--- config.mk ---
export PLATFORM = asap7
export DESIGN_NAME = banner_scroll_ctrl
export DESIGN_NICKNAME = d
export VERILOG_FILES = /design/src/rtl/banner_scroll_ctrl.sv
export SDC_FILE = /design/constraint.sdc
export NUM_CORES = 1
export LEC_CHECK = 0
export ABC_AREA = 1
export BUFFER_PORTS_ARGS = -buffer_cell BUFx2_ASAP7_75t_R
export CORE_MARGIN = 0.75
export CORE_UTILIZATION = 55
export CORNER = BC
export CTS_CLUSTER_DIAMETER = 50
export DETAILED_ROUTE_END_ITERATION = 16
export PLACE_DENSITY = 0.82
export SYNTH_ARGS = -nofsm -noshare
export SYNTH_HDL_FRONTEND = slang
export SYNTH_SLANG_ARGS = --single-unit
--- constraint.sdc ---
# times in ps, capacitances in fF
create_clock -name clk -period 1490 [get_ports clk]
set_input_delay 149 -clock clk [delete_from_list [all_inputs] [get_ports clk]]
set_output_delay 149 -clock clk [all_outputs]
set_load 2 [all_outputs]
--- src/rtl/banner_scroll_ctrl.sv ---
// banner_scroll_ctrl: collects ASCII digits into a banner buffer and scrolls
// them across an N_DIGITS-wide BCD display on each tick, driven by one-byte
// commands (w = write, digits, s = start/resume, p = pause, l/r = direction).
module banner_scroll_ctrl #(
    parameter int N_DIGITS  = 6,
    parameter int BUF_DEPTH = 16
) (
    input  logic                  clk,
    input  logic                  reset,
    input  logic [7:0]            rx_data,
    input  logic                  rx_valid,
    input  logic                  tick,
    output logic [4*N_DIGITS-1:0] bcd_set,
    output logic                  banner_write,
    output logic                  overflow,
    output logic                  cmd_err
);

    localparam int PTR_W = (BUF_DEPTH > 1) ? $clog2(BUF_DEPTH) : 1;
    localparam int LEN_W = PTR_W + 1;
    localparam logic [LEN_W-1:0] LEN_FULL = LEN_W'(BUF_DEPTH);
    localparam logic [3:0] BLANK = 4'hF;

    typedef enum logic [1:0] {
        ST_IDLE  = 2'd0,
        ST_WRITE = 2'd1,
        ST_RUN   = 2'd2,
        ST_PAUSE = 2'd3
    } state_t;

    // dir encoding: 0 = LEFT (ptr increments), 1 = RIGHT (ptr decrements)
    state_t             state_q, state_d;
    logic [LEN_W-1:0]   len_q, len_d;
    logic [PTR_W-1:0]   ptr_q, ptr_d;
    logic               dir_q, dir_d;
    logic [3:0]         disp_q [N_DIGITS];
    logic [3:0]         disp_d [N_DIGITS];
    logic               banner_write_q, banner_write_d;
    logic               overflow_q, overflow_d;
    logic               cmd_err_q, cmd_err_d;

    // Digit storage; contents past len are stale and are never displayed
    logic [3:0]         mem_q [BUF_DEPTH];
    logic               wr_en;
    logic [3:0]         wr_digit;

    // Command decode
    logic               is_digit, cmd_w, cmd_s, cmd_p, cmd_l, cmd_r;
    assign is_digit = (rx_data >= 8'h30) && (rx_data <= 8'h39);
    assign cmd_w    = (rx_data == 8'h77);
    assign cmd_s    = (rx_data == 8'h73);
    assign cmd_p    = (rx_data == 8'h70);
    assign cmd_l    = (rx_data == 8'h6C);
    assign cmd_r    = (rx_data == 8'h72);
    assign wr_digit = rx_data[3:0];

    // Next-state, pointer/length and next display contents
    always_comb begin : next_logic
        logic             tick_ok;
        logic             show_blank;
        logic             show_write;
        logic             show_run;
        logic [PTR_W-1:0] pos;
        int               idx;

        state_d        = state_q;
        len_d          = len_q;
        ptr_d          = ptr_q;
        dir_d          = dir_q;
        overflow_d     = 1'b0;
        cmd_err_d      = 1'b0;
        wr_en          = 1'b0;
        tick_ok        = tick && (state_q == ST_RUN);
        show_blank     = 1'b0;
        show_write     = 1'b0;
        show_run       = 1'b0;
        pos            = '0;
        idx            = 0;

        if (rx_valid) begin
            if (cmd_w) begin
                state_d    = ST_WRITE;
                len_d      = '0;
                ptr_d      = '0;
                show_blank = 1'b1;
                tick_ok    = 1'b0;
            end else if (is_digit) begin
                // A coincident tick survives only an ignored digit in RUN
                if (state_q == ST_WRITE) begin
                    if (len_q < LEN_FULL) begin
                        wr_en      = 1'b1;
                        len_d      = len_q + LEN_W'(1);
                        show_write = 1'b1;
                    end else begin
                        overflow_d = 1'b1;
                    end
                end else begin
                    cmd_err_d = 1'b1;
                end
            end else if (cmd_s) begin
                tick_ok = 1'b0;
                case (state_q)
                    ST_IDLE, ST_WRITE: begin
                        if (len_q != '0) begin
                            state_d  = ST_RUN;
                            ptr_d    = '0;
                            show_run = 1'b1;
                        end else begin
                            state_d    = ST_IDLE;
                            show_blank = 1'b1;
                            cmd_err_d  = 1'b1;
                        end
                    end
                    ST_PAUSE: state_d = ST_RUN;
                    default:  state_d = state_q;
                endcase
            end else if (cmd_p) begin
                tick_ok = 1'b0;
                if (state_q == ST_RUN) begin
                    state_d = ST_PAUSE;
                end else begin
                    cmd_err_d = 1'b1;
                end
            end else if (cmd_l) begin
                dir_d = 1'b0;
            end else if (cmd_r) begin
                dir_d = 1'b1;
            end else begin
                tick_ok   = 1'b0;
                cmd_err_d = 1'b1;
            end
        end

        // Scroll step uses the direction in force before this cycle's command
        if (tick_ok) begin
            show_run = 1'b1;
            if (dir_q == 1'b0) begin
                ptr_d = (({1'b0, ptr_q} + LEN_W'(1)) == len_q) ? '0 : ptr_q + PTR_W'(1);
            end else begin
                ptr_d = (ptr_q == '0) ? PTR_W'(len_q - LEN_W'(1)) : ptr_q - PTR_W'(1);
            end
        end

        // Display: hold by default; blank, right-aligned write view, or run window
        pos = ptr_d;
        for (int k = 0; k < N_DIGITS; k++) begin
            disp_d[k] = disp_q[k];
            if (show_blank) begin
                disp_d[k] = BLANK;
            end else if (show_write) begin
                // k counts from the left, so the rightmost slot shows digit len-1
                idx = int'(len_d) - N_DIGITS + k;
                if (idx >= 0) begin
                    disp_d[k] = (wr_en && (idx == int'(len_q))) ? wr_digit
                                                                 : mem_q[idx[PTR_W-1:0]];
                end else begin
                    disp_d[k] = BLANK;
                end
            end else if (show_run) begin
                // Wrap on len so short banners repeat across the window
                disp_d[k] = mem_q[pos];
                pos = (({1'b0, pos} + LEN_W'(1)) == len_d) ? '0 : pos + PTR_W'(1);
            end
        end

        banner_write_d = (state_d == ST_WRITE);
    end

    // State, pointer, display and strobe registers
    always_ff @(posedge clk) begin
        if (reset) begin
            state_q        <= ST_IDLE;
            len_q          <= '0;
            ptr_q          <= '0;
            dir_q          <= 1'b0;
            banner_write_q <= 1'b0;
            overflow_q     <= 1'b0;
            cmd_err_q      <= 1'b0;
            for (int k = 0; k < N_DIGITS; k++) begin
                disp_q[k] <= BLANK;
            end
        end else begin
            state_q        <= state_d;
            len_q          <= len_d;
            ptr_q          <= ptr_d;
            dir_q          <= dir_d;
            banner_write_q <= banner_write_d;
            overflow_q     <= overflow_d;
            cmd_err_q      <= cmd_err_d;
            for (int k = 0; k < N_DIGITS; k++) begin
                disp_q[k] <= disp_d[k];
            end
        end
    end

    // Digit storage write port; reset leaves contents alone since len goes to 0
    always_ff @(posedge clk) begin
        if (wr_en) begin
            mem_q[len_q[PTR_W-1:0]] <= wr_digit;
        end
    end

    // Pack display slots; slot 0 is the leftmost (top) nibble
    generate
        for (genvar gi = 0; gi < N_DIGITS; gi++) begin : g_pack
            assign bcd_set[4*(N_DIGITS-1-gi) +: 4] = disp_q[gi];
        end
    endgenerate

    assign banner_write = banner_write_q;
    assign overflow     = overflow_q;
    assign cmd_err      = cmd_err_q;

endmodule

# Word level (Yosys, flattened, before mapping)
# Memories as Yosys holds them, arrays and structs flattened.
# Cells that the tools add are included.
dict set report totals {
  register_bits 15
  latchBits 0
  ramBits 88
  mem_bits_ro 0
  inputBits 12
  output_inout_bits 27
  elab_cells 207
  mem_count 2
}
# memory words width read_ports rd_ports_with_merged_regs write_ports line
set mem_list {}
lappend mem_list {mem_q 16 4 12 0 1 43} ;# logic [3:0] mem_q [BUF_DEPTH];
lappend mem_list {disp_q 6 4 6 0 6 36} ;# logic [3:0] disp_q [N_DIGITS];
dict set report classes {
  n_addsub 21
  mul 0
  div_mod_pow 0
  order_cmp 9
  eq_ne 21
  shifts 0
  n_mux 119
  bitwise 12
  n_reduce_logical 16
}
# op count
set ops {}
lappend ops {{$mux W4} 66}
lappend ops {{$eq A8 B7 Y1 const B} 5}
lappend ops {{$mux W1} 40}
lappend ops {{$eq A7 B6 Y1} 5}
lappend ops {{$ge A7 B1 Y1 const B} 5}
lappend ops {{$add A4 B1 Y5 const B} 6}
lappend ops {{$eq A5 B5 Y1} 6}
lappend ops {{$mux W5} 5}
lappend ops {{$add A4 B1 Y4 const B} 6}
lappend ops {{$add A6 B3 Y7 const B} 2}
lappend ops {{$add A6 B4 Y7 const B} 2}
lappend ops {{$mux W2} 7}
lappend ops {{$ge A8 B6 Y1 const B} 1}
lappend ops {{$le A8 B6 Y1 const B} 1}
lappend ops {{$logic_and A1 B1 Y1} 8}
lappend ops {{$sub A4 B1 Y4 const B} 2}
lappend ops {{$add A6 B2 Y7 const B} 1}
lappend ops {{$eq A6 B6 Y1} 1}
lappend ops {{$ge A6 B1 Y1 const B} 1}
lappend ops {{$not A1 Y1} 6}
lappend ops {{$or A1 B1 Y1} 6}
lappend ops {{$reduce_and A6 Y1} 1}
lappend ops {{$sub A5 B3 Y6 const B} 1}
lappend ops {{$add A5 B1 Y5 const B} 1}
lappend ops {{other kinds (11)} 13}

# Logic depth before layout (Yosys ltp)
# Gate-level depths: netlist of the first run.
# An unclocked memory read counts as a cell.
dict set report depth {
  ltp_word 45
  depth_mapped 54
  mapped_depth_nobuf 49
}

# Worst setup path before layout of the first run
# No wires, ideal clock.
dict set report synth_path {
  kind {input-to-reg}
  start {input port rx_data[3]}
  end {memory disp_q[5][1]}
  setup_time_ps 15.1
  arrival_time_ps 965.8
  required_time_ps 1474.9
  slack_ps 509.1
  path_stages 50
  path_buffers 5
  path_cell_list {BUFx3 OA21x2 NOR2x2 NAND2x1 NOR2x1 NAND2x2 INVx4 NAND2x1 OAI21x1 NOR2x2 INVx3 NAND3x1 NAND3x1 OAI21x1 AOI21x1 NAND2x2 AOI21x1 NAND2x2 (+14 left out) OAI21x1 NAND2x2 INVx2 BUFx6f NOR2x1 OAI21x1 AOI21x1 NAND3x1 NOR2x1 OAI21x1 BUFx6f INVx5 BUFx6f AOI21x1 OAI21x1 NAND2x1 OAI21x1 OAI21x1}
}
# item line
set synth_lines {}
lappend synth_lines {{from (decl)} 10} ;# input logic [7:0] rx_data,
lappend synth_lines {{to (decl)} 36}

==> impl_metrics.py, run 1 <==
metrics = {
    "worst_setup_path": {
        "critical_path_class": "primary input to flip-flop",
        "slowest_stage": "NAND2x2",
        "rrSetupSlack_ps": 118,
        "worstSetupStartpointType": "primary input",
        "reg2reg_from": "ptr_q[0]",
        "rr_worst_depth": 43,
        "path_max_fanout": 22,
        "max_stage_delay_ps": 70,
        "worst-endpoint-required_ps": 1535,
        "crit_arrival_ps": 1506,
        "r2r-end": "disp_q[5][0]",
        "endpoint_kind": "flip-flop",
    },
    "cts": {
        "cts.sinks": 103,
        "postCtsSetupRepairBufs": 0,
        "numCtsBuffers": 9,
        "cts_root_buf": "BUFx4",
        "holdBufCountCts": 0,
        "cts_buffer_depth": 2,
        "cts_tree": "built",
        "clkTransAtPathRegs_ps": 24,
        "post_cts_resized": 0,
        "clk_latency_ps": 56,
        "cts_max_level": 3,
    },
    "sta": {
        "fmax_mhz": 684,
        "rsz0062_at_grt": "no",
        "final-setup-viol-count": 0,
        "worstMarginPinSlew_ps": 229,
        "post-route-period-util_pct": 98.1,
        "tns_ps": 0,
        "maxSlewHeadroom_pct": 28.5,
        "finalClockSkew_ps": 5.98,
        "period_minus_slack_ps": 1461,
        "drv_slew": 0,
        "hold_violations": 0,
    },
    "min_path": {
        "hp-class": "flip-flop to flip-flop",
        "hold_start": "disp_q[0][0]",
        "min_path_cells": 2,
        "min_to": "disp_q[0][0]",
    },
    "logic_synthesis": {
        "netlist_area_sq_um": 199,
        "synthArstFlopShare_pct": 0,
        "yosysWarnings": 1,
        "yosys_most_used_dff": "DFFHQNx1",
        "synth_seq_cells": 103,
        "synth.distinct_cells": 40,
        "synth_seq_area_share_pct": 15.1,
        "syn_avg_cell_area_sq_um": 0.107,
        "syn_nets": 1864,
        "synth_compound_area_share_pct": 45.7,
        "postSynthCellCount": 1852,
        "synth_adder_area_share_pct": 0,
        "synth_xor_area_share_pct": 2.20,
        "synth_comb_area_leader": "compound AO/OA/AOI/OAI gates",
        "yosys.area_share.simple_pct": 27.3,
    },
    "floorplanning": {
        "core-area_sq_um": 358,
        "start_util_pct": 55.4,
        "die-area_sq_um": 420,
        "dieWidth_um": 20.5,
        "ios": 39,
        "rows": 70,
        "die_h_um": 20.5,
    },
    "run_status": {
        "status": "finished, final reports clean",
    },
    "finish": {
        "mostFrequentLayoutCells": "303 x AO21x1, 238 x NOR2x1, 179 x INVx1, 154 x OA21x2, 126 x AOI21x1",
        "antenna_cells": 0,
        "final_core_util_pct": 55.5,
        "synthToLayoutAreaGrowth_pct": 0.154,
        "final_common_cell": "AO21x1",
        "drive_above_1_share_pct": 20.9,
        "fin_nets": 1796,
    },
    "route": {
        "vias_per_cell": 9.48,
        "totalWireLength_um": 6230,
        "wl_per_cell_um": 3.23,
        "vias": 18292,
        "drtPass1Iterations": 5,
        "drc": 0,
        "ant_nets": 0,
        "drtIter0Drc": 629,
    },
    "global_route": {
        "grt_pass1_vias": 15243,
        "grt_overflow": 0,
        "grt_start_max_net_pins": 74,
        "grt.total_usage_pct": 17.6,
        "grt_pass1_wl_um": 8920,
    },
    "place": {
        "port_buffers": 38,
        "dp_hpwl_um": 4640,
        "globalplace.congestion": 0.709,
    },
    "power": {
        "leakage_nw": 150,
        "peakVddDrop_mv": 0.965,
        "seqPwrFrac_pct": 57.3,
        "p_per_area_nw_per_um2": 907,
        "p_total_w": 0.000180,
        "swShare_pct": 26.4,
        "pwr-share-comb_pct": 4.1,
        "switching_power_w": 0.0000476,
        "pwr-share-clk_pct": 38.6,
        "p_int_w": 0.000133,
    },
    "run": {
        "maxCapViolCount": 0,
    },
}
registers in the layout, summed over array words and instances (netlist names):
register      flops
mem_q            64
disp_q           24
len_q             5
ptr_q             4
state_q           2
banner_write      1
cmd_err           1
dir_q             1
overflow          1
worst max-delay path: cells and delay by family:
family	cells	cell delay, ps
and+or+nand+nor	20	568
AOI/OAI and AO/OA	16	442
buffers and inverters	5	170
xor gates and xnor gates	4	125
logic make-up after synthesis:
| logic type | count (synthesis) |
|---|---|
| buffers and inverters | 322 |
| DFF | 103 |
| xor gates and xnor gates | 27 |
| AOI/OAI and AO/OA | 845 |
| and+or+nand+nor | 555 |
routing by layer:
metal | routed length [um] | global-route usage [%] | share of wire [%] | vias up
M7 | 20 | 0.504 | 0.32 | -
M6 | 49 | 0.169 | 0.79 | 6
M5 | 283 | 4.58 | 4.5 | 41
M4 | 1310 | 9.44 | 21 | 371
M3 | 2850 | 34.1 | 46 | 2270
M2 | 1720 | 37.4 | 28 | 9272
M1 | - | - | - | 6332
Yosys cell counts, types with 3 or more instances:
master	instances	share of area, %
AO21x1	303	13
NOR2x1	238	10
INVx1	179	3.9
OA21x2	154	7.9
AOI21x1	126	7.4
OAI21x1	120	7.1
NAND2x1	107	4.7
BUFx2	106	3.9
DFFHQNx1	103	15
AO221x1	83	6.1
AND3x1	60	2.6
AND2x2	56	2.5
NAND3x1	37	3.0
XOR2x2	22	1.8
OA211x2	19	1.1
AO32x1	17	1.0
NAND2x2	13	0.95
NOR2x2	13	0.95
OR4x1	13	0.67
OA22x2	10	0.73
INVx2	9	0.26
BUFx3	8	0.35
NOR3x1	8	0.65
BUFx6f	7	0.51
BUFx5	6	0.35
AO22x1	5	0.33
AOI22x1	4	0.29
AOI221x1	3	0.31
BUFx4f	3	0.18
NAND3x2	3	0.44
XNOR2x2	3	0.24
power groups by stage:
stage / clock network, W / registers [W] / logic, W
2_1_floorplan: 0 / 0.000108 / 0.00000636
3_3_place_gp: 0 / 0.000108 / 0.00000719
3_5_place_dp: 0 / 0.000108 / 0.00000728
4_1_cts: 0.0000688 / 0.000103 / 0.00000729
5_1_grt: 0.0000721 / 0.000103 / 0.00000759
6_report: 0.0000697 / 0.000103 / 0.00000737
worst max path at each step:
| stage | endpoint | slack, ps | start | depth (start not counted) |
|---|---|---|---|---|
| floorplan | disp_q[5][1] | 509 | rx_data[3] | 50 |
| global placement | disp_q[5][1] | 32 | rx_data[3] | 45 |
| detailed placement | disp_q[5][0] | 3 | rx_data[3] | 45 |
| CTS | disp_q[5][0] | 60 | rx_data[3] | 45 |
| global route | disp_q[5][0] | 10 | rx_data[3] | 45 |
| finish | disp_q[5][0] | 29 | rx_data[3] | 45 |
stage by stage:
step	instances	setup slack [ps]	hold slack, ps	cell area, sq um
finish	1929	28.8	48.9	199
global route	1929	9.56	50.5	199
CTS	1928	60.1	48.9	199
detailed placement	1912	3.10	48.3	196
global placement	1912	32.0	47.9	196
floorplan	1852	509	45.6	199
layout make-up:
cell class / instances / area, sq um
fillers: 1847 / 159
multi-input cells: 1428 / 149
flip-flops and latches: 103 / 30.0
inverters: 192 / 8.69
well taps: 140 / 4.08
repair buffers: 50 / 3.82
clock inverters: 5 / 1.43
clock buffers: 11 / 1.39
Note: power is estimated with default switching activity, not from simulation.
==> run 2: changes to the inputs <==
CORE_MARGIN = unset   (was 0.75)
==> run 2 against run 1 <==
First-iteration DRC count increased by 43%. Core utilization increased by 0.28 points. Register-to-register slack improved by 18 ps. Critical path type unchanged. Critical endpoint is now disp_q[5][2]. Highest routed layer unchanged.
==> impl_metrics.py, run 2 (same netlist as run 1, synthesis figures left out) <==
metrics = {
    "run_status": {
        "status": "finished, final reports clean",
    },
    "global_route": {
        "grt_start_max_net_pins": 122,
        "grt.total_usage_pct": 16.7,
        "grt_pass1_wl_um": 8930,
        "grt_pass1_vias": 15130,
        "grt_overflow": 0,
    },
    "floorplanning": {
        "rows": 70,
        "ios": 39,
        "die-area_sq_um": 441,
        "dieWidth_um": 21.0,
        "start_util_pct": 55.4,
        "core-area_sq_um": 358,
        "die_h_um": 21.0,
    },
    "place": {
        "dp_hpwl_um": 4640,
        "globalplace.congestion": 0.763,
        "port_buffers": 38,
    },
    "run": {
        "maxCapViolCount": 0,
    },
    "finish": {
        "largest_reg_flops": 64,
        "final_common_cell": "AO21x1",
        "antenna_cells": 0,
        "nFillCells": 1827,
        "synthToLayoutAreaGrowth_pct": 0.661,
        "mostFrequentLayoutCells": "303 x AO21x1, 238 x NOR2x1, 179 x INVx1, 154 x OA21x2, 126 x AOI21x1",
        "final_core_util_pct": 55.8,
        "fin_nets": 1802,
        "drive_above_1_share_pct": 21.2,
    },
    "power": {
        "p_total_w": 0.000188,
        "pwr-share-comb_pct": 4.0,
        "p_per_area_nw_per_um2": 939,
        "leakage_nw": 152,
        "switching_power_w": 0.0000502,
        "pwr-share-clk_pct": 41.0,
        "swShare_pct": 26.7,
        "peakVddDrop_mv": 0.823,
        "seqPwrFrac_pct": 55.1,
        "p_int_w": 0.000137,
    },
    "worst_setup_path": {
        "rrSetupSlack_ps": 136,
        "rr_worst_depth": 43,
        "max_stage_delay_ps": 75,
        "path_buf_inv": 6,
        "critical_path_class": "primary input to flip-flop",
        "path_delay_family": "simple AND/OR/NAND/NOR gates",
        "reg2reg_from": "state_q[1]",
        "worst-endpoint-required_ps": 1533,
        "r2r-end": "disp_q[5][2]",
        "slowest_stage": "OAI21x1",
        "endpoint_kind": "flip-flop",
        "path_common_cell": "OAI21x1",
        "worstSetupStartpointType": "primary input",
        "path_max_fanout": 22,
        "crit_arrival_ps": 1498,
        "cp.depth": 46,
    },
    "min_path": {
        "hp-class": "flip-flop to flip-flop",
        "hold_start": "disp_q[0][2]",
        "min_path_cells": 2,
        "min_to": "disp_q[0][2]",
    },
    "cts": {
        "cts_root_buf": "BUFx4",
        "holdBufCountCts": 0,
        "clkTransAtPathRegs_ps": 26,
        "cts.sinks": 103,
        "clk_latency_ps": 55,
        "cts_max_level": 3,
        "cts_tree": "built",
        "cts_buffer_depth": 2,
        "numCtsBuffers": 9,
    },
    "route": {
        "totalWireLength_um": 6280,
        "wl_m2_um": 1730,
        "routed-wl-m4_um": 1330,
        "vias": 18203,
        "drtPass1Iterations": 8,
        "drtIter0Drc": 898,
        "drc": 0,
        "wl_m3_um": 2830,
        "ant_nets": 0,
        "vias_per_cell": 9.41,
        "wl_per_cell_um": 3.25,
    },
    "sta": {
        "maxSlewHeadroom_pct": 26.1,
        "hold_violations": 0,
        "final-setup-viol-count": 0,
        "finalClockSkew_ps": 5.40,
        "period_minus_slack_ps": 1454,
        "post-route-period-util_pct": 97.6,
        "fmax_mhz": 688,
        "rsz0062_at_grt": "no",
        "tns_ps": 0,
        "drv_slew": 0,
        "worstMarginPinSlew_ps": 236,
    },
}
## run 2: cell count changes in the layout (fill, tap and decap cells not counted), sizes merged
| cell | change |
|---|---|
| INV | +1 |
| CKINVDC | -1 |
| BUF | +6 |
## run 2: area by class of cell
type	instances	area (sq um)	area share, %
repair buffers	56	4.81	2.41
clock inverters	5	1.24	0.620
inverters	192	8.69	4.35
well taps	140	4.08	2.04
flip-flops and latches	103	30.0	15.0
clock buffers	11	1.59	0.795
multi-input cells	1428	149	74.8
## run 2: how the worst max path moves through the flow
stage               start      endpoint  slack [ps]
4_1_cts        rx_data[3]  disp_q[5][2]          30
3_5_place_dp   rx_data[3]  disp_q[5][1]         -28
2_1_floorplan  rx_data[3]  disp_q[5][1]         509
3_3_place_gp   rx_data[3]  disp_q[5][1]          -2
5_1_grt        rx_data[3]  disp_q[5][3]           9
6_report       rx_data[3]  disp_q[5][2]          36
## run 2: power groups by stage
stage | registers [W] | logic [W] | clock network, W
6_report | 0.000103 | 0.00000744 | 0.0000769
5_1_grt | 0.000103 | 0.00000767 | 0.0000788
4_1_cts | 0.000103 | 0.00000731 | 0.0000756
3_5_place_dp | 0.000108 | 0.00000728 | 0
3_3_place_gp | 0.000108 | 0.00000720 | 0
2_1_floorplan | 0.000108 | 0.00000636 | 0
## run 2: metrics by stage
| stage | setup WS, ps | cells | hold slack, ps | cell area (sq um) |
|---|---|---|---|---|
| final | 35.6 | 1935 | 49.0 | 200 |
| after global routing | 9.32 | 1935 | 51.1 | 200 |
| after CTS | 30.4 | 1925 | 48.9 | 199 |
| after detailed placement | -27.9 | 1909 | 47.7 | 196 |
| after global placement | -2.09 | 1909 | 48.0 | 196 |
| after floorplan | 509 | 1852 | 45.6 | 199 |
## run 2: routing by layer
metal  global-route usage [%]  part of all wire [%]
M7                      0.167                  0.16
M6                          0                   1.1
M5                       4.22                   4.9
M4                       9.72                    21
M3                       32.5                    45
M2                       35.2                    28
## run 2: worst min-delay path, cell delays in order, from the launching register on
cell	delay (ps)
DFFHQNx1	38
INVx1	7
AO221x1	18
## run 2: repair_timing
item	4_1_cts	5_1_grt
resized for setup	0	0
endpoints found under the setup margin	0	4
setup buffers	0	7
==> run 3: changes to the inputs <==
ABC_AREA = 0   (was 1)
CORE_MARGIN = 1   (was unset)
RECOVER_POWER = 50   (was unset)
==> run 3 against run 2 <==
Critical path depth decreased by 14. Total power fell by 1.2%. Worst hold slack worse by 2.8 ps. Synthesized cell count up 2.7%. Largest power group unchanged.
==> impl_metrics.py, run 3 <==
metrics = {
    "run_status": {
        "status": "finished, final reports clean",
    },
    "route": {
        "wl_per_cell_um": 3.65,
        "drtIter0Drc": 1179,
        "drtPass1Iterations": 5,
        "ant_nets": 0,
        "drc": 0,
        "totalWireLength_um": 6970,
        "vias": 19707,
        "vias_per_cell": 10.3,
    },
    "cts": {
        "cts_buffer_depth": 2,
        "cts_tree": "built",
        "holdBufCountCts": 0,
        "numCtsBuffers": 9,
        "clkTransAtPathRegs_ps": 26,
        "cts_max_level": 3,
        "postCtsSetupRepairBufs": 0,
        "clk_latency_ps": 57,
        "post_cts_resized": 0,
        "cts_root_buf": "BUFx4",
        "cts.sinks": 103,
    },
    "logic_synthesis": {
        "syn_nets": 1914,
        "synth.distinct_cells": 45,
        "postSynthCellCount": 1902,
        "netlist_area_sq_um": 203,
        "synthMostInstantiatedCell": "AO21x1",
        "synthArstFlopShare_pct": 0,
        "syn_avg_cell_area_sq_um": 0.107,
        "ys_top_cells_by_area": "DFFHQNx1 15%, OA211x2 12%, AO21x1 11%",
        "yosys_most_used_dff": "DFFHQNx1",
        "yosys.area.top_type": "DFFHQNx1",
        "synth_seq_area_share_pct": 14.8,
        "yosysWarnings": 1,
        "synth_top_area_share_pct": 14.8,
        "synth_seq_cells": 103,
        "synthTopCellsByCount": "261 x AO21x1, 212 x OA211x2, 175 x BUFx2, 149 x NAND2x1, 143 x AND3x1",
    },
    "sta": {
        "tns_ps": 0,
        "drv_slew": 0,
        "final-setup-viol-count": 0,
        "finalClockSkew_ps": 5.58,
        "period_minus_slack_ps": 1321,
        "maxSlewHeadroom_pct": 23.3,
        "worstMarginPinSlew_ps": 245,
        "post-route-period-util_pct": 88.7,
        "hold_violations": 0,
        "rsz0062_at_grt": "no",
        "fmax_mhz": 757,
    },
    "place": {
        "dp_hpwl_um": 4870,
        "globalplace.congestion": 0.766,
        "port_buffers": 38,
    },
    "global_route": {
        "grt_overflow": 0,
        "grt_pass1_wl_um": 9720,
        "grt_start_max_net_pins": 68,
        "grt.total_usage_pct": 17.6,
        "grt_pass1_vias": 16149,
    },
    "floorplanning": {
        "die_h_um": 21.2,
        "ios": 39,
        "dieWidth_um": 21.2,
        "core-area_sq_um": 362,
        "rows": 70,
        "die-area_sq_um": 451,
        "start_util_pct": 56.2,
    },
    "finish": {
        "antenna_cells": 0,
        "final_core_util_pct": 55.1,
        "drive_above_1_share_pct": 35.9,
        "synthToLayoutAreaGrowth_pct": -1.93,
        "final_common_cell": "AO21x1",
        "largest_reg_flops": 64,
        "fin_nets": 1777,
        "mostFrequentLayoutCells": "261 x AO21x1, 212 x OA211x2, 149 x NAND2x1, 143 x AND3x1, 138 x INVx1",
    },
    "power": {
        "p_per_area_nw_per_um2": 929,
        "peakVddDrop_mv": 0.677,
        "leakage_nw": 163,
    },
    "worst_setup_path": {
        "worst-endpoint-required_ps": 1536,
        "slowest_stage": "NAND3x1",
        "endpoint_kind": "flip-flop",
        "rrSetupSlack_ps": 196,
        "crit_arrival_ps": 1368,
        "critical_path_class": "primary input to flip-flop",
        "max_stage_delay_ps": 109,
        "path_max_fanout": 57,
        "worstSetupStartpointType": "primary input",
    },
    "min_path": {
        "hp-class": "flip-flop to flip-flop",
    },
    "run": {
        "maxCapViolCount": 0,
    },
}
-- run 3: per-stage QoR --
step	total power (W)	instances	area, sq um	setup WS [ps]	hold slack (ps)
after global routing	0.000188	1910	200	153	48.5
after global placement	0.000115	1893	196	158	44.6
after CTS	0.000184	1910	200	201	46.2
after floorplan	0.000113	1902	203	522	42.9
final	0.000185	1910	200	169	46.2
after detailed placement	0.000115	1894	196	141	45.3
-- run 3: final cells by class --
cell class | count | area, sq um
repair buffers | 46 | 3.59
inverters | 139 | 6.09
well taps | 140 | 4.08
clock buffers | 10 | 1.36
multi-input cells | 1466 | 153
fillers | 1896 | 163
flip-flops and latches | 103 | 30.0
clock inverters | 6 | 1.87
-- run 3: cells by family after synthesis --
family	Yosys count	share of synthesized area, %
flops	103	14.8
xor+xnor	38	3.00
simple gates	661	29.5
buf+inv	333	10.3
compound gates	767	42.5
-- run 3: critical path, delay by kind of cell --
| kind | cells | cell delay (ps) |
|---|---|---|
| XOR/XNOR | 4 | 120 |
| AND/OR/NAND/NOR | 9 | 407 |
| buffers and inverters | 4 | 154 |
| AO/OA/AOI/OAI | 15 | 495 |
-- run 3: report_power, final --
part / total, W / internal, W / switching (W)
Combinational: 0.00000712 / 0.00000224 / 0.00000474
Clock: 0.0000749 / 0.0000291 / 0.0000458
Sequential: 0.000103 / 0.000103 / 0.0000000996
Total: 0.000185 / 0.000135 / 0.0000506
-- run 3: metal layers --
metal / part of all wire, % / vias to the layer above / wire (um) / track usage (%)
M7: 0.16 / - / 11 / 0.260
M6: 1.6 / 4 / 114 / 1.24
M5: 7.8 / 98 / 543 / 7.75
M4: 22 / 534 / 1570 / 11.6
M3: 43 / 2695 / 2970 / 32.0
M2: 25 / 9674 / 1760 / 34.9
M1: - / 6702 / - / -
-- run 3: worst paths after layout --
path	cells after the start	start	endpoint
worst max-delay path	32	rx_data[0]	disp_q[5][0]
worst min-delay path	1	state_q[1]	state_q[1]
worst max register to register	31	len_q[2]	disp_q[5][0]
worst min register to register	1	state_q[1]	state_q[1]
